`config.mk`:
```
export PLATFORM = ihp-sg13g2
export DESIGN_NAME = dm_port_arbiter_flat
export DESIGN_NICKNAME = d
export VERILOG_FILES = /design/src/rtl/dm_port_arbiter_if.sv /design/src/rtl/dm_port_arbiter.sv /design/src/flat_wrapper.sv
export SDC_FILE = /design/constraint.sdc
export NUM_CORES = 1
export LEC_CHECK = 0
export BUFFER_PORTS_ARGS = -buffer_cell sg13g2_buf_2
export CAP_MARGIN = 30
export CORE_MARGIN = 25
export CORE_UTILIZATION = 39
export DETAILED_ROUTE_END_ITERATION = 7
export PLACE_DENSITY = 0.7
export SETUP_SLACK_MARGIN = 0.15
export SLEW_MARGIN = 40
export SYNTH_ARGS = -nofsm -noshare
export SYNTH_HDL_FRONTEND = slang
export SYNTH_SLANG_ARGS = --single-unit
```
`constraint.sdc`:
```
create_clock -name clk -period 5.6 [get_ports clk]
set_input_delay 1.4 -clock clk [delete_from_list [all_inputs] [get_ports clk]]
set_output_delay 1.4 -clock clk [all_outputs]
set_load 0.02 [all_outputs]
```
`src/rtl/dm_port_arbiter_if.sv`:
```
// Signal bundle between the data-memory port arbiter, its two requesters and the DM.
// The arbiter takes the slave view; requesters plus the DM take the master view.
interface dm_port_arbiter_if #(
  parameter int DMA_SIZE = 17,
  parameter int DMD_SIZE = 16
);
  logic                core_req;
  logic                core_wrb;
  logic [DMA_SIZE-1:0] core_add;
  logic [DMD_SIZE-1:0] core_wdata;
  logic                core_gnt;
  logic                core_rvalid;

  logic                hst_req;
  logic                hst_wrb;
  logic [DMA_SIZE-1:0] hst_add;
  logic [DMD_SIZE-1:0] hst_wdata;
  logic                hst_gnt;
  logic                hst_rvalid;

  logic [DMD_SIZE-1:0] rdata;

  logic                ps_dm_cslt;
  logic                ps_dm_wrb;
  logic [DMA_SIZE-1:0] dg_dm_add;
  logic [DMD_SIZE-1:0] bc_dt;
  logic [DMD_SIZE-1:0] dm_bc_dt;

  modport master (
    output core_req, core_wrb, core_add, core_wdata,
    output hst_req, hst_wrb, hst_add, hst_wdata,
    output dm_bc_dt,
    input  core_gnt, core_rvalid, hst_gnt, hst_rvalid, rdata,
    input  ps_dm_cslt, ps_dm_wrb, dg_dm_add, bc_dt
  );

  modport slave (
    input  core_req, core_wrb, core_add, core_wdata,
    input  hst_req, hst_wrb, hst_add, hst_wdata,
    input  dm_bc_dt,
    output core_gnt, core_rvalid, hst_gnt, hst_rvalid, rdata,
    output ps_dm_cslt, ps_dm_wrb, dg_dm_add, bc_dt
  );
endinterface

```
`src/rtl/dm_port_arbiter.sv`:
```
// Core/host arbiter and sequencer for the single data-memory port.
// Define DM_ARB_STARVE_EN to add host starvation protection (wait counter + FORCE_HST state).
module dm_port_arbiter #(
  parameter int DMA_SIZE   = 17,
  parameter int DMD_SIZE   = 16,
  parameter int STARVE_LIM = 4
) (
  input logic              clk,
  input logic              rst,
  dm_port_arbiter_if.slave bus
);

  if (STARVE_LIM < 1 || STARVE_LIM > 15) begin : g_lim_check
    $error("dm_port_arbiter: STARVE_LIM must lie in 1..15");
  end

  logic                core_gnt;
  logic                hst_gnt;
  logic                any_gnt;
  logic                sel_wrb;
  logic [DMA_SIZE-1:0] sel_add;
  logic [DMD_SIZE-1:0] sel_wdata;

  logic                cslt_q;
  logic                wrb_q;
  logic [DMA_SIZE-1:0] add_q;
  logic [DMD_SIZE-1:0] s1_data;
  logic                s1_rd;
  logic                s1_hst;
  logic [DMD_SIZE-1:0] bc_dt_q;
  logic                core_rvalid_q;
  logic                hst_rvalid_q;

`ifdef DM_ARB_STARVE_EN
  typedef enum logic {PRI_CORE, FORCE_HST} state_t;

  localparam logic [3:0] LIM = 4'(STARVE_LIM);

  state_t     state;
  state_t     state_nxt;
  logic [3:0] wait_cnt;
  logic [3:0] wait_cnt_nxt;

  always_ff @(posedge clk or posedge rst) begin
    if (rst) begin
      state    <= PRI_CORE;
      wait_cnt <= 4'd0;
    end else begin
      state    <= state_nxt;
      wait_cnt <= wait_cnt_nxt;
    end
  end

  // The switch to FORCE_HST happens on the edge where the counter reaches the limit,
  // so the host is granted in the very next cycle.
  always_comb begin
    core_gnt     = 1'b0;
    hst_gnt      = 1'b0;
    state_nxt    = state;
    wait_cnt_nxt = 4'd0;
    if (!rst) begin
      case (state)
        PRI_CORE: begin
          core_gnt = bus.core_req;
          hst_gnt  = bus.hst_req & ~bus.core_req;
        end
        FORCE_HST: begin
          hst_gnt  = bus.hst_req;
          core_gnt = bus.core_req & ~bus.hst_req;
        end
        default: begin
          core_gnt = 1'b0;
          hst_gnt  = 1'b0;
        end
      endcase
    end
    if (bus.hst_req && !hst_gnt)
      wait_cnt_nxt = (wait_cnt == 4'hF) ? wait_cnt : wait_cnt + 4'd1;
    case (state)
      PRI_CORE:  if (wait_cnt_nxt >= LIM) state_nxt = FORCE_HST;
      FORCE_HST: if (hst_gnt || !bus.hst_req) state_nxt = PRI_CORE;
      default:   state_nxt = PRI_CORE;
    endcase
  end
`else
  always_comb begin
    core_gnt = bus.core_req & ~rst;
    hst_gnt  = bus.hst_req & ~bus.core_req & ~rst;
  end
`endif

  always_comb begin
    any_gnt   = core_gnt | hst_gnt;
    sel_wrb   = hst_gnt ? bus.hst_wrb   : bus.core_wrb;
    sel_add   = hst_gnt ? bus.hst_add   : bus.core_add;
    sel_wdata = hst_gnt ? bus.hst_wdata : bus.core_wdata;
  end

  // Stage 1 carries the command plus its read/owner tag; stage 2 launches write data
  // and raises the owner's rvalid while the DM presents its registered read data.
  always_ff @(posedge clk or posedge rst) begin
    if (rst) begin
      cslt_q        <= 1'b0;
      wrb_q         <= 1'b0;
      add_q         <= '0;
      s1_data       <= '0;
      s1_rd         <= 1'b0;
      s1_hst        <= 1'b0;
      bc_dt_q       <= '0;
      core_rvalid_q <= 1'b0;
      hst_rvalid_q  <= 1'b0;
    end else begin
      cslt_q <= any_gnt;
      s1_rd  <= any_gnt & ~sel_wrb;
      s1_hst <= hst_gnt;
      if (any_gnt) begin
        wrb_q   <= sel_wrb;
        add_q   <= sel_add;
        s1_data <= sel_wdata;
      end
      if (cslt_q && wrb_q)
        bc_dt_q <= s1_data;
      core_rvalid_q <= s1_rd & ~s1_hst;
      hst_rvalid_q  <= s1_rd & s1_hst;
    end
  end

  assign bus.core_gnt    = core_gnt;
  assign bus.hst_gnt     = hst_gnt;
  assign bus.ps_dm_cslt  = cslt_q;
  assign bus.ps_dm_wrb   = wrb_q;
  assign bus.dg_dm_add   = add_q;
  assign bus.bc_dt       = bc_dt_q;
  assign bus.core_rvalid = core_rvalid_q;
  assign bus.hst_rvalid  = hst_rvalid_q;
  assign bus.rdata       = bus.dm_bc_dt;

endmodule

```
`src/flat_wrapper.sv`:
```
// flat-port wrapper written by rule: the top's interface ports become plain ports
module dm_port_arbiter_flat 
#(
  parameter int DMA_SIZE   = 17,
  parameter int DMD_SIZE   = 16,
  parameter int STARVE_LIM = 4
)
  (clk, rst, bus_core_req, bus_core_wrb, bus_core_add, bus_core_wdata, bus_hst_req, bus_hst_wrb, bus_hst_add, bus_hst_wdata, bus_dm_bc_dt, bus_core_gnt, bus_core_rvalid, bus_hst_gnt, bus_hst_rvalid, bus_rdata, bus_ps_dm_cslt, bus_ps_dm_wrb, bus_dg_dm_add, bus_bc_dt);
  dm_port_arbiter_if #(.DMA_SIZE(DMA_SIZE), .DMD_SIZE(DMD_SIZE)) bus_i ();
  input logic clk;
  input logic rst;
  input wire logic [$bits(bus_i.core_req)-1:0] bus_core_req;
  input wire logic [$bits(bus_i.core_wrb)-1:0] bus_core_wrb;
  input wire logic [$bits(bus_i.core_add)-1:0] bus_core_add;
  input wire logic [$bits(bus_i.core_wdata)-1:0] bus_core_wdata;
  input wire logic [$bits(bus_i.hst_req)-1:0] bus_hst_req;
  input wire logic [$bits(bus_i.hst_wrb)-1:0] bus_hst_wrb;
  input wire logic [$bits(bus_i.hst_add)-1:0] bus_hst_add;
  input wire logic [$bits(bus_i.hst_wdata)-1:0] bus_hst_wdata;
  input wire logic [$bits(bus_i.dm_bc_dt)-1:0] bus_dm_bc_dt;
  output wire logic [$bits(bus_i.core_gnt)-1:0] bus_core_gnt;
  output wire logic [$bits(bus_i.core_rvalid)-1:0] bus_core_rvalid;
  output wire logic [$bits(bus_i.hst_gnt)-1:0] bus_hst_gnt;
  output wire logic [$bits(bus_i.hst_rvalid)-1:0] bus_hst_rvalid;
  output wire logic [$bits(bus_i.rdata)-1:0] bus_rdata;
  output wire logic [$bits(bus_i.ps_dm_cslt)-1:0] bus_ps_dm_cslt;
  output wire logic [$bits(bus_i.ps_dm_wrb)-1:0] bus_ps_dm_wrb;
  output wire logic [$bits(bus_i.dg_dm_add)-1:0] bus_dg_dm_add;
  output wire logic [$bits(bus_i.bc_dt)-1:0] bus_bc_dt;
  assign bus_i.core_req = bus_core_req;
  assign bus_i.core_wrb = bus_core_wrb;
  assign bus_i.core_add = bus_core_add;
  assign bus_i.core_wdata = bus_core_wdata;
  assign bus_i.hst_req = bus_hst_req;
  assign bus_i.hst_wrb = bus_hst_wrb;
  assign bus_i.hst_add = bus_hst_add;
  assign bus_i.hst_wdata = bus_hst_wdata;
  assign bus_i.dm_bc_dt = bus_dm_bc_dt;
  assign bus_core_gnt = bus_i.core_gnt;
  assign bus_core_rvalid = bus_i.core_rvalid;
  assign bus_hst_gnt = bus_i.hst_gnt;
  assign bus_hst_rvalid = bus_i.hst_rvalid;
  assign bus_rdata = bus_i.rdata;
  assign bus_ps_dm_cslt = bus_i.ps_dm_cslt;
  assign bus_ps_dm_wrb = bus_i.ps_dm_wrb;
  assign bus_dg_dm_add = bus_i.dg_dm_add;
  assign bus_bc_dt = bus_i.bc_dt;
  dm_port_arbiter #(.DMA_SIZE(DMA_SIZE), .DMD_SIZE(DMD_SIZE), .STARVE_LIM(STARVE_LIM)) u_core (.clk(clk), .rst(rst), .bus(bus_i));
endmodule
```
### Yosys cells after proc, flatten, opt, wreduce, memory -nomap -nowiden

Index checks and enable logic that the tools add are counted.

| word-level totals | value |
|---|---|
| input port bits | 88 |
| register bits | 55 |
| word-level logic and storage cells | 24 |
| output and inout port bits | 55 |

| cells by class | value |
|---|---|
| muxes and demuxes | 3 |
| reduce and logical (&&, ||, !) cells | 1 |
| bitwise gates (word level) | 11 |

Operators by type and width:

| kind | count |
|---|---|
| 17-bit two-way mux | 1 |
| 16-bit two-way mux | 1 |
| 1-bit bitwise AND | 6 |
| 1-bit inverter | 4 |
| 1-bit logical AND | 1 |
| 1-bit two-way mux | 1 |
| 1-bit bitwise OR | 1 |

### Depth between registers and ports, before layout

Gate-level depths: netlist (run 1).

| depth | value |
|---|---|
| word-level depth | 6 |
| gate-level depth with buffers | 5 |
| depth with buffers taken out | 3 |

### Least setup slack after synthesis (run 1)

Ideal clock, no wire load.

| timing path | value |
|---|---|
| path type | input to output |
| start point | input port bus_core_req |
| end point | output port bus_hst_gnt |
| buffers on the path | 2 |
| stages on the path | 4 |
| required time | 4,200 ps |
| data arrival time | 1,833 ps |
| slack | 2,367 ps |
| cell sequence | nand2b_1 -> buf_2 -> buf_4 -> nor2_1 |

| on the way | value |
|---|---|
| longest elaborated chain between the ends | 3 |

RTL lines:

| element | RTL line | RTL |
|---|---|---|
| start: declaration | flat_wrapper.sv:12 | `input wire logic [$bits(bus_i.core_req)-1:0] bus_core_req;` |
| 1-bit inverter | dm_port_arbiter.sv:88 | `hst_gnt = bus.hst_req & ~bus.core_req & ~rst;` |
| 1-bit bitwise AND (2 in series) | dm_port_arbiter.sv:88 |  |
| end: declaration | flat_wrapper.sv:23 | `output wire logic [$bits(bus_i.hst_gnt)-1:0] bus_hst_gnt;` |

No other way between the ends.

### Worst setup path in the final report (run 1)

Same ends and word-level chain as after synthesis.

==> results of run 1 <==
-- cells in the mapped netlist --
| cell type | instances |
|---|---|
| buf_4 | 2 |
| o21ai_1 | 41 |
| inv_2 | 1 |
| buf_2 | 5 |
| nor2b_2 | 1 |
| buf_1 | 23 |
| and2_1 | 1 |
| nand2b_1 | 27 |
| or2_1 | 1 |
| buf_8 | 3 |
| nor2_2 | 1 |
| nor2_1 | 3 |
| nor2b_1 | 10 |
| dfrbpq_1 | 55 |
| inv_1 | 28 |
| nand2_1 | 24 |
| a22oi_1 | 43 |
| mux2_1 | 1 |
-- critical path, delay by kind of cell --
family        cells  cell delay, ns
simple gates      2            0.35
buf+inv           2            0.24
-- stage by stage --
step | worst slack (ns) | power, W | instances | utilization [%] | instance area [um^2]
5_1_grt | 2.13 | 0.000966 | 389 | 49.4 | 5650
4_1_cts | 2.20 | 0.000933 | 389 | 49.4 | 5650
3_3_place_gp | 2.24 | 0.000794 | 379 | 48.3 | 5520
2_1_floorplan | 2.37 | 0.000726 | 270 | - | 4600
6_report | 2.21 | 0.000923 | 389 | 49.4 | 5650
3_5_place_dp | 2.20 | 0.000799 | 379 | 48.3 | 5520
-- flip-flops by register name, indices dropped and copies added (netlist names) --
signal	flops
u_core.bus.dg_dm_add	17
u_core.bus.ps_dm_wrb	1
u_core.s1_rd	1
u_core.bus.core_rvalid	1
u_core.s1_data	16
u_core.bus.ps_dm_cslt	1
u_core.bus.bc_dt	16
u_core.s1_hst	1
u_core.bus.hst_rvalid	1
-- cells by family (layout without fill, tap and decap cells) --
logic type | count (synthesis) | count (layout) | share of synthesized area, %
AOI/OAI and AO/OA | 84 | 84 | 18.2
buffers and inverters | 62 | 181 | 10.3
DFF | 55 | 55 | 58.6
muxes | 1 | 1 | 0.395
and+or+nand+nor | 68 | 68 | 12.5
-- per-layer routing --
metal | GRT usage, % | vias to the layer above | share of wire [%]
Metal1 | - | 1175 | -
Metal2 | 14.0 | 989 | 55
Metal3 | 9.07 | 36 | 44
Metal4 | 0.0351 | 0 | 0.88
Metal5 | 0 | - | 0
-- final timing paths --
check,slack [ns],end,startpoint
setup / recovery,2.21,bus_hst_gnt,bus_core_req
hold reg to reg,0.24,u_core.bus.core_rvalid$_DFF_PP0_,u_core.s1_hst$_DFF_PP0_
setup reg to reg,4.55,u_core.bus.bc_dt[4]$_DFFE_PP0P_,u_core.bus.ps_dm_wrb$_DFFE_PP0P_
hold / removal,0.24,u_core.bus.core_rvalid$_DFF_PP0_,u_core.s1_hst$_DFF_PP0_
max in group asynchronous,3.04,u_core.bus.bc_dt[2]$_DFFE_PP0P_,rst
min in group asynchronous,1.56,u_core.bus.dg_dm_add[4]$_DFFE_PP0P_,rst
-- cell type report --
type                    instances  area, um^2  area share (%)
clock buffers                   9         131            2.31
flip-flops and latches         55        2690            47.7
multi-input cells             153        1430            25.3
inverters                      29         160            2.83
repair buffers                142        1230            21.8
clock inverters                 1        5.44          0.0963
-- power groups by stage --
stage	sequential, W	clock, W	combinational, W
finish	0.000625	0.000135	0.000163
global route	0.000630	0.000154	0.000182
CTS	0.000625	0.000140	0.000168
detailed placement	0.000632	0	0.000167
global placement	0.000629	0	0.000165
floorplan	0.000660	0	0.0000666
==> results.cfg, run 1 <==
[sta]
tns_ns = 0
maxSlewViolCount = 0
drv_fanout = 0
clock_skew_ns = 0.00418
hold_viol_final = 0
whs_ns = 0.236
period_needed_ns = 3.39
finalSetupViolCount = 0
max_freq_ghz = 0.295
slew_headroom_pct = 90.3
rsz0062_at_grt = no
max_slew.worst_pin.slew_ns = 0.244
finalCritPeriodShare_pct = 60.5

[detailed_routing]
drc = 0
dr.first_iter.drc_count = 129
drt_wl_total_um = 10500
firstDrtPassIters = 4
wire_per_inst_um = 27.0
wl_metal2_um = 5740
postRouteAntennaNets = 0
viasPerCell = 5.66
wl_metal4_um = 92
via_count = 2200
route.metal3.wl_um = 4660

[cts]
cts_sinks = 55
holdBufCountCts = 0
cts_buffers = 9
root_buffer = buf_4
cts_htree_levels = 3
clockBufferDepth = 2
cts_tree = built
clk_latency_ns = 0.23
cts_resized = 0
path_clk_slew_ns = 0.05
cts_setup_buffers = 0

[power_and_ir_drop]
leakagePower_nw = 392
power_switching_w = 0.000188
p_int_w = 0.000734
pwr-share-clk_pct = 14.6
p_per_area_nw_per_um2 = 163
peakVddDrop_mv = 2.84
p_seq_share_pct = 67.7
p_comb_share_pct = 17.7
netSwitchingFraction_pct = 20.4

[placement]
io_buffers = 110
hpwl_um = 8770
gp_congestion = 0.537

[synthesis]
ys_seq_elements = 55
synthCells = 270
yosysSeqAreaShare_pct = 58.6
yosysTopAreaCell = dfrbpq_1
yosys_warnings = 1
synth.net_count = 358
synthTopCellsByArea = dfrbpq_1 59%, a22oi_1 10%, o21ai_1 8.1%
avgSynthCellArea_um2 = 17.0
synth_cell_types = 18
synth_area_um2 = 4600
synth_top_area_share_pct = 58.6

[die]
die-area_um2 = 25100
num_tap_cells = 0
initial_core_util_pct = 40.2
rows = 28
die_h_um = 159
fp.dieW_um = 159
core_region_area_um2 = 11400
pin_count = 143

[grt]
grt_max_degree = 9
overflow = 0
antenna_found_initial = 0
grt_pass1_vias = 2357
grtUsageTotal_pct = 5.65
grt_pass1_wl_um = 15900

[layout]
syn2layout_area_growth_pct = 22.9
diodes = 0
nFillCells = 678
layout.nets = 478
final_layout_size_suffix_gt1_share_pct = 31.4
final_common_cell = buf_2
layout_common_cells = 110 x buf_2, 55 x dfrbpq_1, 43 x a22oi_1

[run]
maxCapViolCount = 0

[worst_setup_path]
required_ns = 4.20
slowest_stage = nand2b_1
worst-path-max-fanout = 8
slowest_delay_ns = 0.22
startpoint_type = input pin
endpoint_kind = output pin
cpMostUsedCell = buf_2
worstPathArrival_ns = 1.99
crit_chain = buf_2, nand2b_1, nor2_1, buf_2
crit_type = in2out
reg2reg_depth = 5

[min_path]
hold_path.class = reg2reg
hold_depth = 1

[status]
status = completed
Power figures use the tool's default switching activity.
==> run 2: changes to the inputs <==
--- a/config.mk
+++ b/config.mk
@@ -5,12 +5,13 @@
 export SDC_FILE = /design/constraint.sdc
 export NUM_CORES = 1
 export LEC_CHECK = 0
+export ABC_AREA = 1
 export BUFFER_PORTS_ARGS = -buffer_cell sg13g2_buf_2
 export CAP_MARGIN = 30
 export CORE_MARGIN = 25
 export CORE_UTILIZATION = 39
 export DETAILED_ROUTE_END_ITERATION = 7
-export PLACE_DENSITY = 0.7
+export PLACE_DENSITY = 0.67
 export SETUP_SLACK_MARGIN = 0.15
 export SLEW_MARGIN = 40
 export SYNTH_ARGS = -nofsm -noshare
==> constraint.sdc (replaced) <==
create_clock -name clk -period 3.45 [get_ports clk]
set_input_delay 0.8625 -clock clk [delete_from_list [all_inputs] [get_ports clk]]
set_output_delay 0.8625 -clock clk [all_outputs]
set_load 0.02 [all_outputs]
==> run 2 against run 1 <==
Sequential share of layout area shrank 6.2 points. Combinational power grew 89%. Wire length grew 9.4%. First-iteration DRC count shrank 47%. Final area grew 15%. Synthesized cell count grew 30%. Critical path depth grew 2. Register-to-register slack lost 2.1 ns. Clock skew grew 0.0050 ns. Clock power grew 72%. Critical endpoint unchanged.
==> results.cfg, run 2 <==
[die]
rows = 31
die-area_um2 = 28500
core_region_area_um2 = 13800
fp.dieW_um = 169
num_tap_cells = 0
initial_core_util_pct = 39.7
die_h_um = 169
pin_count = 143

[sta]
finalSetupViolCount = 0
clock_skew_ns = 0.00919
rsz0062_at_grt = no
max_slew.worst_pin.slew_ns = 0.320
whs_ns = 0.250
tns_ns = 0
drv_fanout = 0
hold_viol_final = 0
max_freq_ghz = 0.442
maxSlewViolCount = 0
period_needed_ns = 2.26
slew_headroom_pct = 87.3
finalCritPeriodShare_pct = 65.6

[grt]
overflow = 0
gr-usage-metal2_pct = 14.1
grt_pass1_vias = 2430
metal4_usage_pct = 0
grtUsageTotal_pct = 5.47
grt_pass1_wl_um = 17200
grtUsagemetal3_pct = 8.40
antenna_found_initial = 0
grt_max_degree = 9
top_usage_layer = Metal2

[worst_setup_path]
worstPathArrival_ns = 1.40
crit_type = in2out
required_ns = 2.59
endpoint_kind = output pin
startpoint_type = input pin
worst-path-max-fanout = 7

[detailed_routing]
firstDrtPassIters = 4
via_count = 2279
viasPerCell = 4.83
dr.first_iter.drc_count = 68
drc = 0
wl_metal2_um = 6440
route.metal3.wl_um = 5000
wire_per_inst_um = 24.3
drt_wl_total_um = 11500
postRouteAntennaNets = 0
wl_metal4_um = 37

[synthesis]
synthCells = 352
synth_top_area_share_pct = 49.0
yosys_warnings = 1
yosysTopAreaCell = dfrbpq_1
yosysSeqAreaShare_pct = 49.0
synthFlopType = dfrbpq_1
ys_seq_elements = 55
synthTopCellsByArea = dfrbpq_1 49%, nand2_2 18%, nand2_1 6.6%
yosysMostFrequentCell = nand2_2
synth_common_cells = 89 x nand2_2, 55 x dfrbpq_1, 50 x nand2_1, 36 x inv_1, 35 x nor2b_1
synth.net_count = 440
avgSynthCellArea_um2 = 15.6
synth_cell_types = 16
synth_area_um2 = 5500

[layout]
largest_register_ffs = 17
final_common_cell = buf_2
diodes = 0
nFillCells = 851
layout.nets = 561
syn2layout_area_growth_pct = 18.2
final_layout_size_suffix_gt1_share_pct = 44.5
layout_common_cells = 110 x buf_2, 89 x nand2_2, 55 x dfrbpq_1

[cts]
holdBufCountCts = 0
path_clk_slew_ns = 0.05
cts_sinks = 55
cts_tree = built
root_buffer = buf_4
clockBufferDepth = 2
cts_setup_buffers = 0
clk_latency_ns = 0.24
cts_htree_levels = 3
cts_buffers = 9
cts_resized = 0

[placement]
gp_congestion = 0.570
io_buffers = 110
hpwl_um = 9740

[status]
status = completed

[power_and_ir_drop]
peakVddDrop_mv = 3.54
leakagePower_nw = 491
p_int_w = 0.00124
p_comb_share_pct = 19.6
pwr-share-clk_pct = 14.7
netSwitchingFraction_pct = 21.2
power_switching_w = 0.000334
p_seq_share_pct = 65.7
fin_total_pwr_w = 0.00158
p_per_area_nw_per_um2 = 243

[run]
maxCapViolCount = 0

[min_path]
hold_path.class = reg2reg
## run 2: cell count changes in the layout (fill, tap and decap cells not counted), sizes merged
| cell | previous run | this run |
|---|---|---|
| a22oi | 43 | 0 |
| and2 | 1 | 0 |
| inv | 30 | 38 |
| mux2 | 1 | 16 |
| nand2 | 24 | 139 |
| nand2b | 27 | 1 |
| nor2 | 4 | 35 |
| nor2b | 11 | 35 |
| nor3 | 0 | 1 |
| o21ai | 41 | 1 |
| or2 | 1 | 0 |
## run 2: per-stage QoR
step	instances	area [um^2]	worst slack (ns)	util [%]
2_1_floorplan	352	5500	1.22	-
3_3_place_gp	462	6360	1.19	46.0
3_5_place_dp	462	6360	1.16	46.0
4_1_cts	472	6500	1.17	47.0
5_1_grt	472	6500	1.13	47.0
6_report	472	6500	1.19	47.0
## run 2: layout make-up
| cell class | instances | area (um^2) | share of cell area, % |
|---|---|---|---|
| Inverter | 37 | 214 | 3.29 |
| Timing Repair Buffer | 142 | 1230 | 18.9 |
| Clock inverter | 1 | 5.44 | 0.0838 |
| Multi-Input combinational cell | 228 | 2220 | 34.2 |
| Clock buffer | 9 | 131 | 2.01 |
| Sequential cell | 55 | 2690 | 41.5 |
## run 2: path summary, 6_finish.rpt
path                                                       start                             endpoint  slack, ns  cells past startpoint
worst max-delay path                                         rst                          bus_hst_gnt       1.19                      6
worst min-delay path                     u_core.s1_hst$_DFF_PP0_     u_core.bus.core_rvalid$_DFF_PP0_       0.25                      1
worst max register to register  u_core.bus.ps_dm_wrb$_DFFE_PP0P_      u_core.bus.bc_dt[1]$_DFFE_PP0P_       2.41                      4
worst min register to register           u_core.s1_hst$_DFF_PP0_     u_core.bus.core_rvalid$_DFF_PP0_       0.25                      1
max in group asynchronous                                    rst       u_core.s1_data[13]$_DFFE_PP0P_       1.64                      6
min in group asynchronous                                    rst  u_core.bus.dg_dm_add[1]$_DFFE_PP0P_       0.84                      2
## run 2: worst max-delay path, cell delays in order
cell,delay (ns)
buf_2,0.08
inv_8,0.03
buf_1,0.15
nand2_2,0.09
nor2_2,0.07
buf_2,0.11
## run 2: power by group through the flow
stage | logic, W | registers (W) | clock network [W]
6_report | 0.000308 | 0.00104 | 0.000232
5_1_grt | 0.000340 | 0.00105 | 0.000264
4_1_cts | 0.000317 | 0.00104 | 0.000242
3_5_place_dp | 0.000316 | 0.00105 | 0
3_3_place_gp | 0.000313 | 0.00105 | 0
2_1_floorplan | 0.000148 | 0.00109 | 0
## run 2: routing by layer
layer	up-vias	share of wire (%)
Metal4	0	0.32
Metal2	961	56
Metal5	-	0
Metal3	12	44
Metal1	1306	-
## run 2: kinds of logic (layout without fill, tap and decap cells)
group,Yosys count,count (layout),share of synthesized area (%)
compound gates,1,1,0.165
buf+inv,69,189,10.5
simple gates,211,211,35.0
flops,55,55,49.0
mux,16,16,5.28
==> run 3: changes to the inputs <==
--- a/config.mk
+++ b/config.mk
@@ -11,7 +11,7 @@
 export CORE_MARGIN = 25
 export CORE_UTILIZATION = 39
 export DETAILED_ROUTE_END_ITERATION = 7
-export PLACE_DENSITY = 0.67
+export PLACE_DENSITY = 0.69
 export SETUP_SLACK_MARGIN = 0.15
 export SLEW_MARGIN = 40
 export SYNTH_ARGS = -nofsm -noshare
==> constraint.sdc (replaced) <==
create_clock -name clk -period 2.05 [get_ports clk]
set_input_delay 0.5125 -clock clk [delete_from_list [all_inputs] [get_ports clk]]
set_output_delay 0.5125 -clock clk [all_outputs]
set_load 0.02 [all_outputs]
==> run 3 against run 2 <==
Via count fell by 0.26%. Clock power grew 66%. Worst setup slack got worse by 0.69 ns. Die area did not move. Combinational power is 70% higher. Wire length decreased by 2.0%. First-iteration DRC count grew 44%. Critical path type unchanged. Worst hold slack gained 0.0061 ns. Clock-buffer cell count unchanged. Critical path depth decreased by 1. Clock skew decreased by 0.0014 ns. Non-clock buffer count rose by 1. Highest routed layer unchanged.
==> results.cfg, run 3 (synthesized netlist as in run 2, its figures left out) <==
[detailed_routing]
drt_wl_total_um = 11200
dr.first_iter.drc_count = 98
wire_per_inst_um = 23.8
viasPerCell = 4.81
via_count = 2273
drc = 0
firstDrtPassIters = 4
postRouteAntennaNets = 0

[status]
status = completed

[die]
initial_core_util_pct = 39.7
num_tap_cells = 0
fp.dieW_um = 169
rows = 31
core_region_area_um2 = 13800
die-area_um2 = 28500
die_h_um = 169
pin_count = 143

[power_and_ir_drop]
fin_total_pwr_w = 0.00265
p_per_area_nw_per_um2 = 407
leakagePower_nw = 492
peakVddDrop_mv = 5.99

[worst_setup_path]
required_ns = 1.54
crit_type = in2out
rrSetupSlack_ns = 1.02
startpoint_type = input pin
slowest_delay_ns = 0.17
worstPathArrival_ns = 1.05
crit_chain = buf_2, buf_1, nand2_1, inv_1, buf_2
worst-path-max-fanout = 7
endpoint_kind = output pin
startpoint = bus_core_req
slowest_stage = buf_1
endpoint = bus_core_gnt
rr_endpoint = u_core.bus.bc_dt[0]$_DFFE_PP0P_
reg2reg_depth = 4
cpMostUsedCell = buf_2
r2r-start = u_core.bus.ps_dm_wrb$_DFFE_PP0P_

[sta]
hold_viol_final = 0
drv_fanout = 0
slew_headroom_pct = 90.7
max_freq_ghz = 0.642
clock_skew_ns = 0.00780
maxSlewViolCount = 0
finalCritPeriodShare_pct = 76.0
finalSetupViolCount = 0
max_slew.worst_pin.slew_ns = 0.234
fin_ws_ns = 0.492
whs_ns = 0.256
period_needed_ns = 1.56
rsz0062_at_grt = no
tns_ns = 0

[cts]
cts_setup_buffers = 0
root_buffer = buf_4
cts_resized = 0
cts_buffers = 9
cts_tree = built
holdBufCountCts = 0
cts_sinks = 55
clk_latency_ns = 0.24
path_clk_slew_ns = 0.05
cts_htree_levels = 3
clockBufferDepth = 2

[grt]
grt_pass1_vias = 2458
antenna_found_initial = 0
grt_pass1_wl_um = 16900
grt_max_degree = 9
overflow = 0
grtUsageTotal_pct = 5.34

[layout]
instances_no_fill = 473
layout.nets = 562
final_layout_size_suffix_gt1_share_pct = 44.8
layout_common_cells = 112 x buf_2, 89 x nand2_2, 55 x dfrbpq_1
syn2layout_area_growth_pct = 18.4
nFillCells = 860
final_common_cell = buf_2
diodes = 0
largest_register_ffs = 17

[min_path]
hold_path.class = reg2reg
worstHoldStart = u_core.s1_hst$_DFF_PP0_

[run]
maxCapViolCount = 0

[placement]
io_buffers = 110
placedCellCount = 463
dp_slack_ns = 0.423
gp_congestion = 0.523
hpwl_um = 9560
run 3: where the power goes:
part	total (W)	internal, W	switching [W]
Combinational	0.000523	0.000247	0.000276
Clock	0.000385	0.000164	0.000221
Sequential	0.00174	0.00168	0.0000628
Total	0.00265	0.00209	0.000560
run 3: metal layers:
metal   GRT usage, %  vias to the layer above  routed length [um]
Metal4             0                        0                  76
Metal5             0                        -                   0
Metal1             -                     1311                   -
Metal2          13.2                      949                6120
Metal3          8.68                       13                5050
run 3: critical path, delay by kind of cell:
| family | cells | cell delay (ns) |
|---|---|---|
| buffers and inverters | 4 | 0.41 |
| and+or+nand+nor | 1 | 0.13 |
run 3: how the worst min path moves through the flow:
| stage | slack [ns] | cells past startpoint | endpoint |
|---|---|---|---|
| 3_3_place_gp | 0.24 | 1 | u_core.bus.core_rvalid$_DFF_PP0_ |
| 2_1_floorplan | 0.23 | 1 | u_core.bus.core_rvalid$_DFF_PP0_ |
| 5_1_grt | 0.27 | 1 | u_core.bus.core_rvalid$_DFF_PP0_ |
| 6_report | 0.26 | 1 | u_core.bus.core_rvalid$_DFF_PP0_ |
| 4_1_cts | 0.26 | 1 | u_core.bus.core_rvalid$_DFF_PP0_ |
| 3_5_place_dp | 0.24 | 1 | u_core.bus.core_rvalid$_DFF_PP0_ |
run 3: layout make-up:
| cell class | instances | area, um^2 | area share (%) |
|---|---|---|---|
| Sequential cell | 55 | 2690 | 41.4 |
| Multi-Input combinational cell | 228 | 2220 | 34.2 |
| Timing Repair Buffer | 143 | 1240 | 19.1 |
| Inverter | 37 | 214 | 3.29 |
| Clock buffer | 9 | 131 | 2.01 |
| Clock inverter | 1 | 5.44 | 0.0836 |
run 3: stage by stage:
stage | util, % | area, um^2
2_1_floorplan | - | 5500
3_3_place_gp | 46.1 | 6370
3_5_place_dp | 46.1 | 6370
4_1_cts | 47.0 | 6510
5_1_grt | 47.0 | 6510
6_report | 47.0 | 6510
